--- src/rtl/interp_inverse_search.sv ---
// Inverse search for the 8-segment piecewise linear interpolator: scans input codes 0..255,
// one per clock, and reports the code whose interpolated output is closest to the target.
module interp_inverse_search #(
  parameter int unsigned BW_X      = 8,
  parameter int unsigned BW_WEIGHT = 10
) (
  input  logic                 clk,
  input  logic                 rst,
  input  logic                 i_start,
  input  logic [BW_WEIGHT-1:0] i_target,
  input  logic [BW_WEIGHT-1:0] i_weight0,
  input  logic [BW_WEIGHT-1:0] i_weight1,
  input  logic [BW_WEIGHT-1:0] i_weight2,
  input  logic [BW_WEIGHT-1:0] i_weight3,
  input  logic [BW_WEIGHT-1:0] i_weight4,
  input  logic [BW_WEIGHT-1:0] i_weight5,
  input  logic [BW_WEIGHT-1:0] i_weight6,
  input  logic [BW_WEIGHT-1:0] i_weight7,
  output logic                 o_busy,
  output logic                 o_done,
  output logic [BW_X-1:0]      o_x,
  output logic [BW_WEIGHT-1:0] o_y,
  output logic [BW_WEIGHT-1:0] o_err
);

  localparam int unsigned BW_T = BW_X - 1;
  localparam int unsigned BW_P = BW_T + BW_WEIGHT;

  typedef enum logic {StIdle, StScan} state_e;

  state_e               r_state, w_state_d;
  logic [BW_WEIGHT-1:0] r_w [8];
  logic [BW_WEIGHT-1:0] r_target;
  logic [BW_X-1:0]      r_cnt, r_best_x, r_x;
  logic [BW_WEIGHT-1:0] r_best_y, r_y, r_err;
  logic [BW_WEIGHT:0]   r_best_err;
  logic                 r_done;

  logic [2:0]           w_k, w_idx;
  logic [BW_T-1:0]      w_mask, w_t1, w_t2;
  logic [BW_WEIGHT-1:0] w_wa, w_wb, w_y, w_err;
  logic [BW_P-1:0]      w_p1, w_p2;
  logic [BW_P:0]        w_sum;
  logic                 w_better, w_capture, w_finish;

  // Forward model on the captured weights, evaluated at x = r_cnt
  always_comb begin
    w_k = '0;
    for (int i = 1; i < int'(BW_X); i++) begin
      if (r_cnt[i]) w_k = 3'(i);
    end
    w_idx  = (w_k == 3'd0) ? 3'd6 : 3'd7 - w_k;
    w_wa   = r_w[w_idx];
    w_wb   = r_w[w_idx + 3'd1];
    w_mask = ~({BW_T{1'b1}} << w_k);
    if (w_k == 3'd0 || w_k == 3'd7) begin
      w_t1 = r_cnt[BW_T-1:0];
      w_t2 = BW_T'(1);
    end else begin
      w_t1 = r_cnt[BW_T-1:0] & w_mask;
      w_t2 = (~w_t1 & w_mask) + BW_T'(1);
    end
    w_p1     = {{BW_WEIGHT{1'b0}}, w_t1} * {{BW_T{1'b0}}, w_wa};
    w_p2     = {{BW_WEIGHT{1'b0}}, w_t2} * {{BW_T{1'b0}}, w_wb};
    w_sum    = {1'b0, w_p1} + {1'b0, w_p2};
    w_y      = w_sum[BW_WEIGHT-1:0];
    w_err    = (w_y >= r_target) ? w_y - r_target : r_target - w_y;
    w_better = {1'b0, w_err} < r_best_err;
  end

  always_comb begin
    w_state_d = r_state;
    w_capture = 1'b0;
    w_finish  = 1'b0;
    case (r_state)
      StIdle: begin
        if (i_start) begin
          w_capture = 1'b1;
          w_state_d = StScan;
        end
      end
      StScan: begin
        if (w_err == '0 || r_cnt == {BW_X{1'b1}}) begin
          w_finish  = 1'b1;
          w_state_d = StIdle;
        end
      end
    endcase
  end

  always_ff @(posedge clk) begin
    if (rst) begin
      r_state    <= StIdle;
      r_done     <= 1'b0;
      r_target   <= '0;
      r_cnt      <= '0;
      r_best_x   <= '0;
      r_best_y   <= '0;
      r_best_err <= '0;
      r_x        <= '0;
      r_y        <= '0;
      r_err      <= '0;
      for (int i = 0; i < 8; i++) r_w[i] <= '0;
    end else begin
      r_state <= w_state_d;
      r_done  <= w_finish;
      if (w_capture) begin
        r_target   <= i_target;
        r_w[0]     <= i_weight0;
        r_w[1]     <= i_weight1;
        r_w[2]     <= i_weight2;
        r_w[3]     <= i_weight3;
        r_w[4]     <= i_weight4;
        r_w[5]     <= i_weight5;
        r_w[6]     <= i_weight6;
        r_w[7]     <= i_weight7;
        r_cnt      <= '0;
        // One above any reachable error so candidate 0 always wins
        r_best_err <= {1'b1, {BW_WEIGHT{1'b0}}};
      end
      if (r_state == StScan) begin
        if (w_better) begin
          r_best_x   <= r_cnt;
          r_best_y   <= w_y;
          r_best_err <= {1'b0, w_err};
        end
        if (w_finish) begin
          r_x   <= w_better ? r_cnt : r_best_x;
          r_y   <= w_better ? w_y : r_best_y;
          r_err <= w_better ? w_err : r_best_err[BW_WEIGHT-1:0];
        end else begin
          r_cnt <= r_cnt + BW_X'(1);
        end
      end
    end
  end

  assign o_busy = (r_state == StScan);
  assign o_done = r_done;
  assign o_x    = r_x;
  assign o_y    = r_y;
  assign o_err  = r_err;

endmodule

--- config.mk ---
export PLATFORM = asap7
export DESIGN_NAME = interp_inverse_search
export DESIGN_NICKNAME = d
export VERILOG_FILES = /design/src/rtl/interp_inverse_search.sv
export SDC_FILE = /design/constraint.sdc
export NUM_CORES = 1
export LEC_CHECK = 0
export BUFFER_PORTS_ARGS = -buffer_cell BUFx2_ASAP7_75t_R
export CORE_MARGIN = 2
export CORE_UTILIZATION = 45
export CORNER = BC
export DETAILED_ROUTE_END_ITERATION = 7
export GPL_ROUTABILITY_DRIVEN = 0
export SLEW_MARGIN = 20
export SYNTH_ARGS = -nofsm -noshare
export SYNTH_HDL_FRONTEND = slang
export SYNTH_SLANG_ARGS = --single-unit
--- constraint.sdc ---
# times in ps, capacitances in fF
create_clock -name clk -period 1150 [get_ports clk]
set_input_delay 230 -clock clk [delete_from_list [all_inputs] [get_ports clk]]
set_output_delay 230 -clock clk [all_outputs]
set_load 5 [all_outputs]
## Yosys cells after proc, flatten, opt, wreduce, memory -nomap -nowiden

Memory sizes are Yosys's and may differ from the RTL's.
Index checks and enable logic that the tools add are counted.
W data, S select, Z words.

- Add/subtract/negate cells: 7
- $mul: 2
- $lt $le $gt $ge: 2
- Equal/unequal tests: 2
- Shifts and indexed selects: 1
- Muxes and demuxes: 39
- Bitwise logic cells: 13
- Reductions and logical operators: 5

Operators by type and width:

| kind | count |
|---|---|
| $mux W10 | 11 |
| $mux W11 | 3 |
| $mux W8 | 4 |
| $mul A7 B10 Y10 | 2 |
| $sub A10 B10 Y10 | 2 |
| $mux W3 | 5 |
| $and A7 B7 Y7 | 2 |
| $mux W7 | 2 |
| $not A7 Y7 | 2 |
| $lt A10 B11 Y1 | 1 |
| $mux W1 | 11 |
| $add A10 B10 Y10 | 1 |
| $ge A10 B10 Y1 | 1 |
| $logic_not A10 Y1 | 1 |
| $add A8 B1 Y8 const B | 1 |
| $eq A8 B8 Y1 const B | 1 |
| $or A1 B1 Y1 | 8 |
| $add A7 B1 Y7 const B | 1 |
| $shl A7 B3 Y7 const A | 1 |
| $mux W2 | 2 |
| $add A3 B1 Y3 const B | 1 |
| $eq A3 B3 Y1 const B | 1 |
| $logic_not A3 Y1 | 1 |
| $sub A3 B3 Y3 const A | 1 |
| other kinds (4) | 5 |

- Register bits: 77
- Bits in writable memories: 80
- Bits of input ports: 93
- Memories kept: 1

Memory list:

| memory | depth | width | read ports | clocked after memory_dff | write ports | line | RTL |
|---|---|---|---|---|---|---|---|
| r_w | 8 | 10 | 2 | 0 | 8 | 32 | `logic [BW_WEIGHT-1:0] r_w [8];` |

## Depth between registers and ports, before layout

Gate-level depths: netlist of run 1.

- Depth in word-level cells: 24
- Gate-level depth with buffers: 49

## Worst setup path after synthesis of run 1

No wires, ideal clock.

- Path kind: register to register
- From: register r_cnt[2]
- To: register r_best_x[4]
- Library setup time: 10.1 ps
- Arrival: 1,053.8 ps
- Required time: 1,139.9 ps
- Path slack: 86.1 ps
- Stages on the path, launching flop included: 47
- Buffers on the path: 9
- Cells stage by stage: DFFHQNx1 > BUFx2 > AO21x1 > NAND2x1 > BUFx2 > BUFx2 > BUFx2 > AND3x1 > AO221x1 > OA21x2 > AO21x1 > BUFx2 > NOR2x1 > FAx1 > INVx1 > FAx1 > INVx1 > FAx1 > [11 not listed] > OR4x1 > AND3x1 > OR3x1 > OA211x2 > OR3x1 > BUFx3 > AOI21x1 > BUFx6f > OA21x2 > XNOR2x2 > MAJx2 > AO21x1 > AO32x1 > AO22x2 > BUFx6f > BUFx6f > OR3x1 > OA211x2

- Cells in the longest elaborated chain, start to end: 19
- Elaborated cells between the ends (all ways): 30
- Those cells by class: add/sub: 6; mul: 2; order compare: 2; eq/ne: 1; shift: 1; mux: 11; bitwise: 4; reduce/logical: 2; memory: 1

Ends and longest elaborated chain:

| item | line | RTL |
|---|---|---|
| start: declaration | 34 | `logic [BW_X-1:0] r_cnt, r_best_x, r_x;` |
| start signal: assignment | 132 | `r_cnt <= r_cnt + BW_X'(1);` |
| $mux W2 (2 in a row) | 50 | `if (r_cnt[i]) w_k = 3'(i);` |
| $mux W3 (4 in a row) | 50 |  |
| $shl A7 B3 Y7 | 55 | `w_mask = ~({BW_T{1'b1}} << w_k);` |
| $not A7 Y7 | 55 |  |
| $and A7 B7 Y7 | 60 | `w_t1 = r_cnt[BW_T-1:0] & w_mask;` |
| $not A7 Y7 | 61 | `w_t2 = (~w_t1 & w_mask) + BW_T'(1);` |
| $and A7 B7 Y7 | 61 |  |
| $add A7 B1 Y7 | 61 |  |
| $mux W7 | 56 | `if (w_k == 3'd0 \|\| w_k == 3'd7) begin` |
| $mul A7 B10 Y10 | 64 | `w_p2 = {{BW_WEIGHT{1'b0}}, w_t2} * {{BW_T{1'b0}}, w_wb};` |
| $add A10 B10 Y10 * | 65 | `w_sum = {1'b0, w_p1} + {1'b0, w_p2};` |
| $sub A10 B10 Y10 / $ge A10 B10 Y1 (equally long branches) | 67 | `w_err = (w_y >= r_target) ? w_y - r_target : r_target - w_y;` |
| $mux W10 * | 67 |  |
| $lt A10 B11 Y1 * | 68 | `w_better = {1'b0, w_err} < r_best_err;` |
| $mux W8 * | - |  |
| end signal: assignment | 123 | `r_best_x <= r_cnt;` |
| end: declaration | 34 |  |

Mark *: on every way between the ends. The rest lies on a longest branch, timed or not.
A chain may end at the register's enable or synchronous reset.

## Worst setup path after layout of run 1

- From: register r_cnt[3]
- To: register r_y[9] (netlist: o_y[9])

- Cells in the longest elaborated chain, start to end: 21
- Elaborated cells between the ends (all ways): 35
- Those cells by class: add/sub: 6; mul: 2; order compare: 2; eq/ne: 2; shift: 1; mux: 12; bitwise: 4; reduce/logical: 5; memory: 1

Ends and longest elaborated chain:

| item | line | RTL |
|---|---|---|
| branches (longest 21 deep; another with $mem_v2 Z8 W10) | - |  |
| end signal: assignment | 129 | `r_y <= w_better ? w_y : r_best_y;` |
| end: declaration | 35 | `logic [BW_WEIGHT-1:0] r_best_y, r_y, r_err;` |

Several ways; the timed one is not identified.

==> run_results.csv, run 1 <==
group,metric,value,unit
logic_synthesis,async_reset_ff_frac,0,
grt,grt_pass1_vias,13338,
logic_synthesis,synth.avg_cell_area,0.1205,um^2
clock_tree,cts_tree,"built",
critical_path,reg2reg_slack,29,ps
logic_synthesis,ys_ff_latch,157,
routing,drt_first_iter_violations,473,
clock_tree,htreeDepth,4,
critical_path,cpPeakStageDelay,43,ps
floorplan,core_area,424.4,um^2
logic_synthesis,synthFlopType,"DFFHQNx1",
critical_path,rr_endpoint,"o_y[9]",
timing,fin_crit_sh,0.9748,
floorplan,dieWidth,24.78,um
floorplan,start_util,0.4578,
power_and_ir_drop,power_density,3868,nW/um^2
logic_synthesis,yosys-top-cells-area,"DFFHQNx1, OA211x2, NAND2x1, FAx1, BUFx2",
placement,port_buffers,122,
power_and_ir_drop,p_leak,144.0,nW
clock_tree,cts_buffers,17,
timing,setup_ws,28.96,ps
logic_synthesis,synth_top_cell_by_area,"DFFHQNx1",
critical_path,cp_common_cell,"FAx1",
routing,drc,0,
layout,antennaDiodeCount,0,
grt,grt_first_pass_wirelength,7.740,mm
critical_path,cp.required,1203,ps
grt,grt_remaining_overflow,0,
grt,track_usage,0.1004,
timing,rsz0062_at_grt,"no",
min_path,worstHoldStart,"o_y[1]",
logic_synthesis,syn_inst,1613,
critical_path,r2r_start,"r_cnt[3]",
floorplan,io_pins,123,
timing,maxSlewViolCount,0,
layout,finalNetCount,1819,
routing,vias,15369,
min_path,hold_end,"o_y[1]",
routing,dr.pass1.iters,4,
grt,grt_max_degree,98,
logic_synthesis,ys_seq_area_frac,0.2356,
clock_tree,clkLatencyLatePin,70,ps
routing,final_antenna_net_count,0,
clock_tree,cts_hold_buf,0,
min_path,min_path_type,"register to register",
layout,layout-drive-gt1-share,0.3981,
critical_path,worstPathArrival,1174,ps
critical_path,criticalPathCategory,"register to register",
logic_synthesis,ys_types,46,
timing,worstMarginPinSlew,224.8,ps
timing,min_period,1121,ps
placement,place_ws,1.043,ps
status,outcome,"complete, no violations",
clock_tree,cts_root_buffer,"BUFx4",
layout,mostFrequentLayoutCells,"INVx1, DFFHQNx1, OA211x2",
critical_path,worstSetupEndpointType,"register",
critical_path,ff2ff_path_depth,44,
logic_synthesis,yosysWarnings,1,
timing,fmax,0.8920,GHz
job,maxCapViolCount,0,
timing,tns,0,ps
critical_path,slowest_stage,"DFFHQNx1",
timing,slew_headroom,0.2975,
layout,area_delta_synth_final,7.954,%
timing,hold_ws,40.70,ps
routing,avgViaCountPerCell,8.353,
timing,finalSetupViolations,0,
routing,wirelength,5.243,mm
floorplan,rows,76,
logic_synthesis,syn_area,194.3,um^2
layout,final_common_cell,"INVx1",
timing,finClkSkew,6.492,ps
critical_path,critPathMaxFanout,39,
power_and_ir_drop,ir_drop,2.356,mV
floorplan,die_height,24.78,um
clock_tree,cts.clk_slew.worst_paths,15,ps
placement,hpwl,4.021,mm
logic_synthesis,synth.top_cell.area_share,0.2356,
min_path,hold_path_depth,1,
logic_synthesis,syn_nets,1757,
floorplan,die_area,613.9,um^2
timing,finalHoldViolCount,0,
critical_path,startpoint_type,"register",
clock_tree,clock_sinks,157,
clock_tree,clk_path_buf_depth,2,
layout,fin_util,0.4942,
routing,avgRoutedWirePerCell,2.849,um
==> critical path: cells and delay by family (launching register included) <==
kind / cells / cell delay, ps
fa+ha+maj: 10 / 279
compound gates: 10 / 239
flops: 1 / 43
simple gates: 11 / 231
xor+xnor: 3 / 84
buf+inv: 10 / 202
==> through the flow <==
step	cells	power (mW)	instance area [um^2]
4_1_cts	1830	0.8006	208.2
3_3_place_gp	1796	0.5862	201.2
2_1_floorplan	1613	0.5539	194.3
3_5_place_dp	1796	0.5868	201.2
5_1_grt	1840	0.8342	209.7
6_report	1840	0.8113	209.7
==> cell type report <==
cell class	count	area [um^2]
well taps	152	4.432
multi-input cells	1146	130.6
fillers	2256	214.6
inverters	177	7.771
flip-flops and latches	157	45.81
repair buffers	176	14.29
clock inverters	13	2.770
clock buffers	19	4.039
==> kinds of logic after synthesis <==
logic type               share of synthesized area
AO/OA/AOI/OAI                               0.3080
XOR/XNOR                                   0.05793
adder cells (fa/ha/maj)                    0.06979
buffers and inverters                      0.09358
flip-flops                                  0.2356
AND/OR/NAND/NOR                             0.2350
==> registers in the layout (all words and copies together), names as in the netlist, 10 cells and up <==
| signal | cells |
|---|---|
| r_w | 80 |
| r_best_err | 11 |
| o_err | 10 |
| o_y | 10 |
| r_best_y | 10 |
| r_target | 10 |
==> where the power goes <==
group	total, mW	leakage (nW)	internal, mW	switching [mW]
Sequential	0.252	25.6	0.233	0.0191
Combinational	0.343	113	0.157	0.186
Clock	0.216	5.28	0.111	0.105
==> cells in the mapped netlist, types with 2 or more instances <==
library cell / count
AND2x2: 67
AND3x1: 70
AND4x1: 14
AND5x1: 2
AO211x2: 9
AO21x1: 82
AO221x1: 52
AO222x2: 2
AO22x1: 5
AO31x2: 5
AO32x1: 13
AO33x2: 2
AOI211x1: 7
AOI21x1: 68
AOI221x1: 2
AOI22x1: 5
BUFx2: 113
BUFx3: 15
BUFx6f: 6
DFFHQNx1: 157
FAx1: 51
INVx1: 176
MAJx2: 24
NAND2x1: 137
NAND3x1: 7
NOR2x1: 59
NOR3x1: 9
OA211x2: 145
OA21x2: 66
OA22x2: 4
OA31x2: 6
OAI21x1: 17
OAI22x1: 5
OR2x2: 55
OR3x1: 64
OR4x1: 16
XNOR2x2: 47
XOR2x2: 21
==> how the worst max path moves through the flow <==
stage | start | endpoint | slack, ps | depth (start not counted)
after floorplan | r_cnt[2] | r_best_x[4] | 86 | 46
after global placement | r_cnt[4] | o_err[4] | 18 | 42
after detailed placement | r_cnt[5] | o_err[6] | 1 | 40
after CTS | r_cnt[4] | o_y[1] | 6 | 42
after global routing | r_cnt[3] | o_y[1] | 0.5 | 43
final | r_cnt[3] | o_y[9] | 29 | 44
==> repair_timing <==
action                                  in CTS  in global routing
pin swaps                                    1                  2
endpoints found under the setup margin       2                 56
endpoints found under the hold margin        0                  0
setup buffers                                2                  8
gates cloned                                 0                  1
resized for setup                            0                 11
==> metal layers <==
metal  global-route usage  share of wire  vias up  routed length, um
M1                      -              -     5647                  -
M2                 0.2277           0.37     8528               1953
M3                 0.2044           0.50     1055               2620
M4                0.02832          0.096      139                504
M5                0.02611          0.031        0                164
M6                      0              0        0                  0
M7                      0              0        -                  0
Power figures use the tool's default switching activity.
==> run 2: changes to the inputs <==
Settings changed: CORE_ASPECT_RATIO set to 2.
Clock period 1150 ps to 1200 ps, I/O delays scaled along.
==> run 2 against run 1 <==
Via count decreased by 2.5%. Clock power rose by 29%. Final area up 1.2%. Critical path depth decreased by 1. Sequential share of layout area shrank 0.26 points. Global-route usage is 0.90 points higher. Sequential cell count unchanged. Register-to-register slack worse by 3 ps. Worst setup slack worse by 3.1 ps. Combinational power fell by 5.8%. Non-clock buffer count down 11. Critical path type unchanged.
==> run_results.csv, run 2 (synthesized netlist as in run 1, its figures left out) <==
group,metric,value,unit
power_and_ir_drop,ir_drop,2.151,mV
min_path,min_path_type,"register to register",
routing,final_antenna_net_count,0,
routing,vias,14989,
layout,area_delta_synth_final,9.238,%
routing,dr.pass1.iters,4,
timing,finalSetupViolations,0,
critical_path,critPathMaxFanout,42,
floorplan,rows,108,
layout,largest_register,"r_w",
timing,worstMarginPinSlew,173.9,ps
timing,maxSlewViolCount,0,
clock_tree,clkLatencyLatePin,70,ps
grt,grt_remaining_overflow,0,
timing,finClkSkew,13.44,ps
layout,finalNetCount,1808,
routing,drt_first_iter_violations,420,
clock_tree,cts_tree,"built",
grt,grt_first_pass_wirelength,8.297,mm
clock_tree,cts_buffers,17,
timing,finalHoldViolCount,0,
critical_path,cpPeakStageDelay,65,ps
routing,wirelength,5.760,mm
timing,rsz0062_at_grt,"no",
grt,grt_max_degree,146,
timing,tns,0,ps
layout,layout-drive-gt1-share,0.3938,
placement,hpwl,4.652,mm
clock_tree,cts.clk_slew.worst_paths,10,ps
critical_path,worstSetupEndpointType,"register",
power_and_ir_drop,p_sw,0.2944,mW
critical_path,cp.depth,43,
critical_path,criticalPathCategory,"register to register",
critical_path,startpoint_type,"register",
routing,drc,0,
critical_path,cpLargestDelayFamily,"adder cells",
job,maxCapViolCount,0,
clock_tree,htreeDepth,4,
layout,final_common_cell,"INVx1",
power_and_ir_drop,p_comb_frac,0.383,
placement,port_buffers,122,
placement,dp_cells,1855,
min_path,hold_path_depth,1,
grt,grt_pass1_vias,13999,
layout,antennaDiodeCount,0,
timing,fin_crit_sh,0.9784,
layout,stdcell_count,1892,
floorplan,die_height,33.38,um
layout,reg.largest.list,"r_w (80), r_best_err (11)",
layout,mostFrequentLayoutCells,"INVx1, DFFHQNx1, OA211x2",
critical_path,slowest_stage,"DFFHQNx1",
routing,avgRoutedWirePerCell,3.044,um
routing,avgViaCountPerCell,7.922,
routing,wl_m4,387,um
power_and_ir_drop,seqPwrFrac,0.287,
status,outcome,"complete, no violations",
layout,largest_reg_flops,80,
timing,slew_headroom,0.4564,
clock_tree,clk_path_buf_depth,2,
floorplan,start_util,0.4553,
timing,fmax,0.8517,GHz
critical_path,worstPathArrival,1225,ps
power_and_ir_drop,power_density,3971,nW/um^2
power_and_ir_drop,p_clk_frac,0.330,
floorplan,dieWidth,18.69,um
power_and_ir_drop,p_int,0.5482,mW
routing,wl_m3,3.244,mm
floorplan,core_area,426.7,um^2
clock_tree,clock_sinks,157,
timing,min_period,1174,ps
timing,hold_ws,40.52,ps
routing,wirelength_m2,1.571,mm
clock_tree,cts_root_buffer,"BUFx8",
routing,routed.top_layer,"M5",
critical_path,ff2ff_path_depth,43,
critical_path,path_buf_inv,9,
critical_path,cp.required,1251,ps
grt,track_usage,0.1093,
floorplan,io_pins,123,
floorplan,die_area,624.0,um^2
power_and_ir_drop,switching_share,0.3494,
power_and_ir_drop,p_leak,145.3,nW
[run 2: cell types whose count changed in the layout (fill, tap and decap cells not counted), moves of 2 or more]
cell,change
BUFx10,-16
BUFx16f,+17
BUFx24,+2
BUFx3,-7
BUFx6f,-2
CKINVDCx6p67,-2
CKINVDCx8,-2
INVx5,-2
INVx8,-2
[run 2: final cells by class]
class / instances / area [um^2]
multi-input cells: 1146 / 130.6
repair buffers: 165 / 13.36
clock buffers: 24 / 7.319
fillers: 2233 / 214.5
inverters: 177 / 7.771
clock inverters: 7 / 1.094
well taps: 216 / 6.299
flip-flops and latches: 157 / 45.80
[run 2: repair_timing]
item | 4_1_cts | 5_1_grt
setup buffers | 0 | 3
hold buffers | 0 | 0
gates resized for setup | 1 | 2
gates cloned | 0 | 1
pin swaps | 0 | 0
setup endpoints to repair | 1 | 54
[run 2: final timing paths]
check,from,to,slack [ps]
max,r_cnt[2],o_err[5],26
min,o_y[9],o_y[9],41
max reg2reg,r_cnt[2],o_err[5],26
min reg2reg,o_y[9],o_y[9],41
[run 2: power groups by stage]
stage	Sequential (mW)	Clock (mW)	Combinational (mW)
after floorplan	0.243	0	0.288
after detailed placement	0.248	0	0.317
after global placement	0.248	0	0.315
after CTS	0.242	0.281	0.317
after global routing	0.243	0.287	0.335
final	0.242	0.278	0.323
[run 2: layer usage]
layer / vias to the layer above / track usage
M7: - / 0
M6: 0 / 0
M5: 0 / 0.06902
M4: 203 / 0.02706
M3: 823 / 0.2577
M2: 8339 / 0.1723
M1: 5624 / -
[run 2: through the flow]
stage	setup slack, ps	utilization	instance area [um^2]	total power [mW]
after floorplan	136.1	-	194.3	0.5308
after global placement	31.53	0.4749	202.6	0.5628
after detailed placement	17.12	0.4749	202.6	0.5646
after CTS	9.263	0.4947	211.1	0.8408
after global routing	3.627	0.4974	212.2	0.8648
final	25.90	0.4974	212.2	0.8427
[run 2: worst register-to-register path: cells and delay by family (launching register included)]
kind | cells | stage delay (ps)
adders and majority gates | 12 | 334
AOI/OAI and AO/OA | 9 | 258
and+or+nand+nor | 10 | 245
buffers and inverters | 9 | 180
xor gates and xnor gates | 3 | 75
DFF | 1 | 65
==> run 3: changes to the inputs <==
Settings changed: CORE_ASPECT_RATIO 2 to not set, CORE_UTILIZATION 45 to 35.
==> run 3 against run 2 <==
Sequential cell count is the same. Worst setup slack improved by 9.8 ps. Routed wire length down 8.3%. Largest cell class unchanged. Clock power is 8.6% lower. Global-route usage down 2.7 points. Sequential share of layout area up 0.28 points. Register-to-register slack better by 9.8 ps. First-iteration DRC count up 30%. Sequential power hardly changed. Clock-buffer cell count shrank 3. Core utilization fell by 11 points. Worst hold slack better by 0.96 ps.
==> run_results.csv, run 3 (synthesized netlist as in run 1, its figures left out) <==
group,metric,value,unit
layout,fillers,2662,
floorplan,dieWidth,27.56,um
clock_tree,cts.clk_slew.worst_paths,12,ps
routing,drt_first_iter_violations,546,
layout,seq_area,45.78,um^2
floorplan,io_pins,123,
min_path,worstHoldStart,"o_y[1]",
min_path,min_path_type,"register to register",
timing,rsz0062_at_grt,"no",
routing,avgViaCountPerCell,8.210,
layout,largest_register,"r_w",
timing,finClkSkew,15.14,ps
floorplan,rows,86,
layout,layout-drive-gt1-share,0.3916,
timing,worstMarginPinSlew,230.7,ps
critical_path,criticalPathCategory,"register to register",
layout,largest_reg_flops,80,
clock_tree,htreeDepth,4,
grt,grt_remaining_overflow,0,
timing,fmax,0.8589,GHz
floorplan,start_util,0.3562,
clock_tree,cts_root_buffer,"BUFx8",
layout,antennaDiodeCount,0,
critical_path,cp.required,1252,ps
critical_path,rr_endpoint,"o_err[4]",
layout,mostFrequentLayoutCells,"INVx1, DFFHQNx1, OA211x2",
clock_tree,cts_tree,"built",
clock_tree,clock_sinks,157,
routing,dr.pass1.iters,4,
timing,finalSetupViolations,0,
critical_path,ff2ff_path_depth,42,
power_and_ir_drop,power_density,3860,nW/um^2
critical_path,worstSetupEndpointType,"register",
critical_path,critPathMaxFanout,34,
layout,reg.largest.list,"r_w (80), r_best_err (11)",
grt,grt_pass1_vias,13491,
layout,fin_util,0.3840,
power_and_ir_drop,ir_drop,2.212,mV
routing,wl_m4,522,um
clock_tree,clk_path_buf_depth,2,
power_and_ir_drop,p_leak,143.6,nW
routing,wl_m3,2.567,mm
grt,track_usage,0.08239,
timing,finalHoldViolCount,0,
critical_path,slowest_stage,"DFFHQNx1",
timing,slew_headroom,0.2792,
status,outcome,"complete, no violations",
critical_path,reg2reg_slack,36,ps
layout,finalNetCount,1807,
layout,multiInputGateArea,130.5,um^2
floorplan,core_area,545.4,um^2
timing,maxSlewViolCount,0,
floorplan,die_area,759.6,um^2
routing,wirelength,5.280,mm
critical_path,startpoint_type,"register",
timing,min_period,1164,ps
clock_tree,cts_hold_buf,0,
routing,drc,0,
timing,tns,0,ps
critical_path,crit_start,"r_cnt[5]",
grt,grt_max_degree,75,
critical_path,r2r_start,"r_cnt[5]",
job,maxCapViolCount,0,
critical_path,worstPathArrival,1216,ps
placement,port_buffers,122,
clock_tree,cts_buffers,17,
grt,grt_first_pass_wirelength,7.913,mm
routing,avgRoutedWirePerCell,2.859,um
routing,wirelength_m2,1.993,mm
timing,fin_crit_sh,0.9703,
layout,area_delta_synth_final,7.804,%
critical_path,cpPeakStageDelay,59,ps
routing,vias,15164,
critical_path,setup.worst_path.end,"o_err[4]",
floorplan,die_height,27.56,um
routing,final_antenna_net_count,0,
layout,final_common_cell,"INVx1",
clock_tree,clkLatencyLatePin,70,ps
placement,hpwl,4.062,mm
==> run 3: per-layer routing <==
layer  global-route usage  vias up
M1                      -     5623
M2                 0.1837     8375
M3                 0.1647     1032
M4                0.02817      132
M5                0.02400        2
M6                      0        0
M7                      0        -
==> run 3: final cells by class <==
cell class / count / area share
timing repair buffer: 164 / 0.06084
clock buffer: 21 / 0.02868
sequential: 157 / 0.2186
inverter: 177 / 0.03710
multi-input combinational: 1146 / 0.6232
tap: 172 / 0.02395
clock inverter: 10 / 0.007657
==> run 3: worst min-delay path by stage <==
| stage | endpoint | depth (start not counted) |
|---|---|---|
| final | o_y[1] | 1 |
| after global routing | o_y[9] | 1 |
| after CTS | o_y[1] | 1 |
| after detailed placement | o_y[9] | 1 |
| after global placement | o_y[1] | 1 |
| after floorplan | o_y[1] | 1 |
==> run 3: what timing repair did <==
item / in CTS / in global routing
resized for setup: 0 / 1
setup buffers: 0 / 5
pin swaps: 1 / 3
endpoints found under the setup margin: 1 / 56
cloned: 0 / 1
==> run 3: critical path, delay by kind of cell, from the launching register on <==
family | cells | cell delay [ps]
flip-flops | 1 | 59
AO/OA/AOI/OAI | 12 | 302
buffers and inverters | 8 | 170
adder cells (fa/ha/maj) | 10 | 294
AND/OR/NAND/NOR | 8 | 198
XOR/XNOR | 4 | 99
==> run 3: report_power, final <==
group          total (mW)  switching [mW]  internal (mW)  leakage (nW)
logic               0.314           0.175          0.138           111
clock network       0.254           0.103          0.151          6.98
registers           0.241          0.0166          0.224          25.5
total               0.809           0.295          0.514           144
==> run 3: stage by stage <==
step	setup slack (ps)	total power [mW]	hold WS [ps]	instances	area [um^2]
after floorplan	136.1	0.5308	39.04	1613	194.3
after global placement	20.15	0.5512	40.23	1810	201.2
after detailed placement	1.174	0.5528	41.35	1810	201.2
after CTS	0.1409	0.8051	41.54	1841	208.8
after global routing	8.950	0.8330	44.02	1847	209.5
final	35.66	0.8086	41.48	1847	209.5
